--- src/rtl/isp_loader.sv ---
// In-system-programming loader: parses a framed byte stream into little-endian
// 32-bit words and writes them to the instruction BRAM while holding the core in reset.
module isp_loader #(
  parameter int         RAM_DEPTH = 65536,
  parameter logic [7:0] SYNC_BYTE = 8'hA5,
  // Same width the BRAM derives from clogb2(RAM_DEPTH-1) for any depth >= 2
  localparam int        AW        = (RAM_DEPTH > 1) ? $clog2(RAM_DEPTH) : 1
) (
  input  logic          clk,
  input  logic          rst,
  input  logic          start,
  input  logic          rx_valid,
  input  logic [7:0]    rx_data,
  output logic          rx_ready,
  output logic          wen,
  output logic [31:0]   din,
  output logic [AW-1:0] waddr,
  output logic          busy,
  output logic          done,
  output logic          err,
  output logic          hold_cpu
);

  typedef enum logic [2:0] {
    S_IDLE, S_SYNC, S_LEN0, S_LEN1, S_DATA, S_CSUM, S_DONE, S_ERR
  } state_t;

  state_t        r_state;
  state_t        w_nextState;
  logic          w_accept;
  logic [15:0]   w_lenIn;
  logic [AW:0]   w_wordCntInc;
  logic          w_rxReadyNext;
  logic          w_holdNext;

  logic [7:0]    r_lenLo;
  logic [15:0]   r_len;
  logic [AW:0]   r_wordCnt;
  logic [1:0]    r_lane;
  logic [23:0]   r_word;
  logic [7:0]    r_csum;

  logic          r_rxReady;
  logic          r_busy;
  logic          r_hold;
  logic          r_done;
  logic          r_err;
  logic          r_wen;
  logic [31:0]   r_din;
  logic [AW-1:0] r_waddr;

  assign w_accept     = rx_valid && r_rxReady;
  assign w_lenIn      = {rx_data, r_lenLo};
  assign w_wordCntInc = r_wordCnt + (AW+1)'(1);

  always_ff @(posedge clk or posedge rst) begin
    if (rst) r_state <= S_IDLE;
    else     r_state <= w_nextState;
  end

  always_comb begin
    w_nextState   = r_state;
    w_rxReadyNext = 1'b0;
    w_holdNext    = 1'b0;
    case (r_state)
      S_IDLE, S_DONE, S_ERR: if (start) w_nextState = S_SYNC;
      S_SYNC: if (w_accept && rx_data == SYNC_BYTE) w_nextState = S_LEN0;
      S_LEN0: if (w_accept) w_nextState = S_LEN1;
      S_LEN1: begin
        if (w_accept) begin
          if (32'(w_lenIn) > 32'(RAM_DEPTH)) w_nextState = S_ERR;
          else if (w_lenIn == 16'd0)         w_nextState = S_CSUM;
          else                               w_nextState = S_DATA;
        end
      end
      S_DATA: begin
        if (w_accept && r_lane == 2'd3 && 32'(w_wordCntInc) == 32'(r_len))
          w_nextState = S_CSUM;
      end
      S_CSUM: if (w_accept) w_nextState = (rx_data == r_csum) ? S_DONE : S_ERR;
      default: w_nextState = S_IDLE;
    endcase
    // Status outputs are registered from the next state so they change with it
    case (w_nextState)
      S_SYNC, S_LEN0, S_LEN1, S_DATA, S_CSUM: begin
        w_rxReadyNext = 1'b1;
        w_holdNext    = 1'b1;
      end
      S_ERR:   w_holdNext = 1'b1;
      default: ;
    endcase
  end

  always_ff @(posedge clk or posedge rst) begin
    if (rst) begin
      r_lenLo   <= '0;
      r_len     <= '0;
      r_wordCnt <= '0;
      r_lane    <= '0;
      r_word    <= '0;
      r_csum    <= '0;
      r_rxReady <= 1'b0;
      r_busy    <= 1'b0;
      r_hold    <= 1'b0;
      r_done    <= 1'b0;
      r_err     <= 1'b0;
      r_wen     <= 1'b0;
      r_din     <= '0;
      r_waddr   <= '0;
    end else begin
      r_rxReady <= w_rxReadyNext;
      r_busy    <= w_rxReadyNext;
      r_hold    <= w_holdNext;
      r_done    <= (w_nextState == S_DONE);
      r_err     <= (w_nextState == S_ERR);
      r_wen     <= 1'b0;
      case (r_state)
        S_IDLE, S_DONE, S_ERR: begin
          if (start) begin
            r_wordCnt <= '0;
            r_lane    <= '0;
            r_csum    <= '0;
          end
        end
        S_LEN0: if (w_accept) r_lenLo <= rx_data;
        S_LEN1: if (w_accept) r_len <= w_lenIn;
        S_DATA: begin
          if (w_accept) begin
            r_csum <= r_csum ^ rx_data;
            // The fourth byte goes straight to din; lanes 0..2 wait in r_word
            if (r_lane == 2'd3) begin
              r_wen     <= 1'b1;
              r_din     <= {rx_data, r_word};
              r_waddr   <= r_wordCnt[AW-1:0];
              r_wordCnt <= w_wordCntInc;
              r_lane    <= 2'd0;
            end else begin
              r_word[{r_lane, 3'b000} +: 8] <= rx_data;
              r_lane <= r_lane + 2'd1;
            end
          end
        end
        default: ;
      endcase
    end
  end

  assign rx_ready = r_rxReady;
  assign busy     = r_busy;
  assign hold_cpu = r_hold;
  assign done     = r_done;
  assign err      = r_err;
  assign wen      = r_wen;
  assign din      = r_din;
  assign waddr    = r_waddr;

endmodule

--- config.mk ---
export PLATFORM = asap7
export DESIGN_NAME = isp_loader
export DESIGN_NICKNAME = d
export VERILOG_FILES = /design/src/rtl/isp_loader.sv
export SDC_FILE = /design/constraint.sdc
export NUM_CORES = 1
export LEC_CHECK = 0
export BUFFER_PORTS_ARGS = -buffer_cell BUFx2_ASAP7_75t_R
export CORE_MARGIN = 1
export CORE_UTILIZATION = 50
export CORNER = BC
export DETAILED_ROUTE_END_ITERATION = 6
export PLACE_DENSITY_LB_ADDON = 0.05
export SLEW_MARGIN = 25
export SYNTH_ARGS = -nofsm -noshare
export SYNTH_HDL_FRONTEND = slang
export SYNTH_SLANG_ARGS = --single-unit
export TNS_END_PERCENT = 10
--- constraint.sdc ---
# times in ps, capacitances in fF
create_clock -name clk -period 420 [get_ports clk]
set_input_delay 126 -clock clk [delete_from_list [all_inputs] [get_ports clk]]
set_output_delay 126 -clock clk [all_outputs]
set_load 5 [all_outputs]
# After elaboration in Yosys (flattened, before gate mapping)
# Cells that the tools add are included.
[op_classes] n_mux=26 bitwise_logic=2 addsub=3 eq_ne=21 shifts=2 reduce_logical=16
[ops] cell="$mux 17" n=3
[ops] cell="$pmux 17 s2" n=1
[ops] cell="$bwmux 24" n=1
[ops] cell="$eq 3x3->1 const B" n=8
[ops] cell="$shift 8x7->24 const A" n=1
[ops] cell="$shiftx 8x7->24" n=1
[ops] cell="$mux 3" n=6
[ops] cell="$pmux 3 s6" n=1
[ops] cell="$add 17x1->17 const B" n=1
[ops] cell="$eq 17x16->1" n=1
[ops] cell="$logic_not 16->1" n=1
[ops] cell="$mux 8" n=2
[ops] cell="$pmux 8 s2" n=1
[ops] cell="$eq 3x2->1 const B" n=4
[ops] cell="$reduce_and 3->1" n=3
[ops] cell="$eq 8x8->1" n=1
[ops] cell="$eq 8x8->1 const B" n=1
[ops] cell="$xor 8x8->8" n=1
[ops] cell="$mux 1" n=7
[ops] cell="$neg 5->7" n=1
[ops] cell="$eq 3x1->1 const B" n=2
[ops] cell="$mux 2" n=3
[ops] cell="$ne 2x2->1 const B" n=3
[ops] cell="$reduce_or 6->1" n=1
[ops] cell="11 further kinds" n=15
[word_totals] wordCells=84 ff_bits=131 out_inout_bits=54 input_bits=12

# Longest topological paths before layout
[logic_depth] word_depth=8 depth_mapped=10 mapped_depth_nobuf=6

# Worst setup path before layout
# No wires, ideal clock.
[synth_path] path_type="in2reg" from="input rx_data[1]" to="register r_done (netlist: done)" required_ps=405.1 setup_ps=14.9 n_path_buf=1 slack_ps=128.1 arrival_time_ps=277.0 stages=7 path_cell_list="BUFx3 XNOR2x2 OR5x1 OR4x1 AND4x1 AO221x2 NOR2x1"
[synth_via] elab_chain_cells=5 word_cells_on_any_way=11 classes_between="eq/ne: 3; mux: 6; reduce/logical: 2"
[synth_rtl] element="start: declaration" line_no="13" text="input logic [7:0] rx_data,"
[synth_rtl] element="$eq 8x8->1, or another cell as far along" line_no="80" text="S_CSUM: if (w_accept) w_nextState = (rx_data == r_csum) ? S_DONE : S_ERR;"
[synth_rtl] element="$mux 1, or another cell as far along" line_no="80"
[synth_rtl] element="$mux 3 (on tied branches)" line_no="80, 67, 70"
[synth_rtl] element="$pmux 3 s6 (*)" line_no="65" text="case (r_state)"
[synth_rtl] element="$eq 3x3->1 (*)" line_no="114" text="r_done <= (w_nextState == S_DONE);"
[synth_rtl] element="end signal: assignment" line_no="114"
[synth_rtl] element="end: declaration" line_no="46" text="logic r_done;"
# Every way passes the cells marked *; elsewhere a longest branch is shown, timed or not.
# A chain may end at the register's enable or synchronous reset.

# Worst setup path in the final report
[layout_path] from="register r_state[2]" to="register r_wordCnt[2]"
[layout_via] elab_chain_cells=4 word_cells_on_any_way=11 classes_between="eq/ne: 6; mux: 1; reduce/logical: 4"
[layout_rtl] element="start: declaration" line_no="28" text="state_t r_state;"
[layout_rtl] element="start signal: assignment" line_no="58" text="else r_state <= w_nextState;"
[layout_rtl] element="$eq 3x3->1 or $logic_not 3->1 (tied branches)" line_no="117" text="case (r_state)"
[layout_rtl] element="$reduce_or 3->1" line_no="117"
[layout_rtl] element="$ne 2x2->1 (no source line) or $reduce_bool 2->1 (tied branches)"
[layout_rtl] element="$reduce_and 4->1 (no source line)"
[layout_rtl] element="end signal: assignment" line_no="135" text="r_wordCnt <= w_wordCntInc;"
[layout_rtl] element="end: declaration" line_no="38" text="logic [AW:0] r_wordCnt;"
# Parallel ways exist; a longest one is shown, timed or not.

==> run summary <==
- number of max-slew violations in the final report: 0
- post-CTS setup buffers: 0
- shortest period the worst path allows: 306.0 ps
- Iteration-0 DRC Markers: 152
- combinational family with the most area after synthesis: compound AO/OA/AOI/OAI gates
- worst slew slack as a fraction of its limit: 56.37%
- vertical die dimension: 15.90 µm
- leakage power total: 0.05792 µW
- Worst R2R Path Depth: 6
- final total negative setup slack: 0 ps
- # clock sinks: 131
- endpoints failing setup: 0
- # diodes: 0
- total overflow reported by the global router: 0
- Die Width: 15.90 µm
- vias in the first global route: 5800
- post-placement cell area: 107.1 µm²
- worst supply voltage drop on vdd: 4087 µV
- count of yosys warnings during synthesis: 1
- Fmax achieved: 3.268 GHz
- TritonCTS clock tree: built
- fillcell total: 1034
- via total after detailed routing: 6321
- first-pass GRT wire length: 2897 µm
- final design area excluding fillers: 112.8 µm²
- Post-Syn Area: 96.65 µm²
- FP Rows: 51
- worst path required time: 465 ps
- floorplan die area: 252.9 µm²
- worst setup slack after layout: 114.0 ps
- Switch Pwr: 680.6 µW
- complex-gate fraction of the synthesized area: 19.38%
- critical path start-end classification: flip-flop to flip-flop
- number of max-cap violations: 0
- pin count of the biggest net entering global routing: 55
- post-DR wirelength/cell: 1.928 µm
- Top-Level Pins: 66
- root buffer cell: BUFx4_ASAP7_75t_R
- simple-gate portion of the synthesized area: 15.57%
- drt first pass iters: 4
- setup repair after global routing missed its margin: false
- most frequent cells in the layout: DFFASRHQNx1_ASAP7_75t_R (131), TIEHIx1_ASAP7_75t_R (131), OA21x2_ASAP7_75t_R (94), INVx1_ASAP7_75t_R (85), NAND2x1_ASAP7_75t_R (80)
- clock-pin slew on the worst setup and hold paths: 12 ps
- Design Power: 2006 µW
- total internal power: 1326 µW
- vias per std cell: 6.732
- maximum fanout count along the critical path: 34
- initial core utilization: 50.77%
- RD Place Congestion: 0.5498
- arrival time of the worst setup path: 351 ps
- cell area power density: 17780 nW/µm²
- startpoint type of the worst setup path: flip-flop
- DRC violation count after routing: 0
- number of nets with antenna violations after routing: 0
- type of destination of the critical path: flip-flop
- clock insertion delay at the later pin of the skew report: 62 ps
- CP Capture Point: r_wordCnt[2]
- Post-CTS Hold Fix Bufs: 0
- status: completed
- GRT Resource Usage Total: 9.055%
- Cell variety after synth: 32
- nets: 836
- sequential-to-total area share from yosys stat: 51.38%
- slew at the pin closest to its max-slew limit: 139.6 ps
- pre-CTS worst setup slack: 88.84 ps
- CTS buffer count: 17
- number of storage elements in the synthesis netlist: 131
- HP Class: flip-flop to flip-flop
- area delta synth->final: 16.74%
- placeable core region: 190.4 µm²
- post-detailed-placement half-perimeter wirelength: 1233 µm
- Critical R2R Launch: r_state[2]
- Buffers on Ports: 65
- synthesized instance count: 647
- share of post-route cells with drive strength above 1: 30.82%
- number of gates resized after CTS: 0
- Clock Skews: 4.423 ps
- worst-case clock buffer depth: 2
- adder-cell share of the synthesized area: 0%
- clock network power share: 27.3%
- register-to-register path setup slack: 114 ps
- XOR/XNOR share of the synthesized area: 5.838%
- Detailed Route WL: 1810 µm
- share of total power consumed by net switching: 33.92%
- sequential fraction of design power: 36.0%
- syn_area_per_cell: 0.1494 µm²
- power share of the combinational group: 36.7%
- Worst R2R End: r_wordCnt[2]
- final worst path period share: 72.87%
- htree depth: 4
- worst setup path start: r_state[2]
- Final Hold Viols: 0
==> cells by family (layout without fill, tap and decap cells) <==
group           count (synthesis)  in the layout
compound gates                182            182
simple gates                  167            167
flops                         131            131
buf+inv                       131            191
xor+xnor                       35             35
other cells                     1            131
==> metal layers <==
layer / part of all wire, % / routed length (µm) / global-route usage [%] / up-vias
M2: 40 / 725 / 22.75 / 3598
M3: 48 / 874 / 17.11 / 353
M4: 9.3 / 168 / 2.487 / 48
M6: 0 / 0 / 0 / 0
M1: - / - / - / 2322
M5: 2.2 / 40 / 2.402 / 0
M7: 0 / 0 / 0 / -
==> worst min path at each step <==
stage	startpoint	to	slack [ps]	cells past startpoint
final	r_len[6]	r_len[6]	42	1
after global routing	r_len[3]	r_len[3]	44	1
after CTS	r_len[6]	r_len[6]	42	1
after detailed placement	r_len[6]	r_len[6]	42	1
after global placement	r_len[6]	r_len[6]	41	1
after floorplan	r_len[6]	r_len[6]	39	1
==> critical path: stages, from the launching register on <==
cell and delay (ps):
DFFASRHQNx1_ASAP7_75t_R 66, INVx1_ASAP7_75t_R 30, AND4x1_ASAP7_75t_R 29, BUFx3_ASAP7_75t_R 31, NAND2x1_ASAP7_75t_R 67, OAI21x1_ASAP7_75t_R 24, AO21x1_ASAP7_75t_R 17
==> Yosys cell counts (all sizes together) <==
cell	n	area share, %
BUF	44	3.8
OAI22	4	0.60
AND2	13	1.2
AND4	9	0.95
XNOR2	33	5.5
AND3	17	1.5
OA211	2	0.24
AND5	2	0.24
NAND2	80	7.2
INV	87	4.0
OR4	6	0.63
XOR2	2	0.33
DFFASRHQN	131	51
NOR3	1	0.17
AO21	49	4.4
AO31	1	0.24
NOR2	13	1.2
AO221	2	0.32
AOI21	12	1.4
OA21	94	9.9
AO32	5	0.60
OAI21	13	1.6
TIEHI	1	0.045
OR5	3	0.36
OR3	15	1.4
OR2	8	0.72
==> per-stage QoR <==
| stage | util (%) | cells | hold slack (ps) |
|---|---|---|---|
| final | 59.28 | 939 | 41.75 |
| after global routing | 59.28 | 939 | 43.85 |
| after CTS | 59.28 | 939 | 42.08 |
| after detailed placement | 56.27 | 907 | 41.89 |
| after global placement | 56.27 | 907 | 41.06 |
| after floorplan | - | 777 | 39.31 |
==> flip-flops by register name, summed over array words and instances (netlist names) <==
name	flops
hold_cpu	1
done	1
waddr	16
r_lenLo	8
din	32
busy	1
r_state	3
r_csum	8
r_len	16
r_lane	2
err	1
r_wordCnt	17
r_word	24
wen	1
==> power by group through the flow <==
stage | combinational, µW | clock, µW | sequential [µW]
finish | 736 | 548 | 722
global route | 769 | 567 | 730
CTS | 739 | 553 | 723
detailed placement | 736 | 0 | 730
global placement | 728 | 0 | 730
floorplan | 652 | 0 | 709
==> layout make-up <==
type,count,area [µm²],share of cell area (%)
inverters,87,3.849,3.411
clock buffers,25,5.059,4.484
tie cells,131,5.730,5.078
clock inverters,7,0.6707,0.5944
flip-flops and latches,131,49.66,44.01
well taps,102,2.974,2.636
repair buffers,72,5.468,4.846
multi-input cells,384,39.42,34.94
Power figures use the tool's default switching activity.
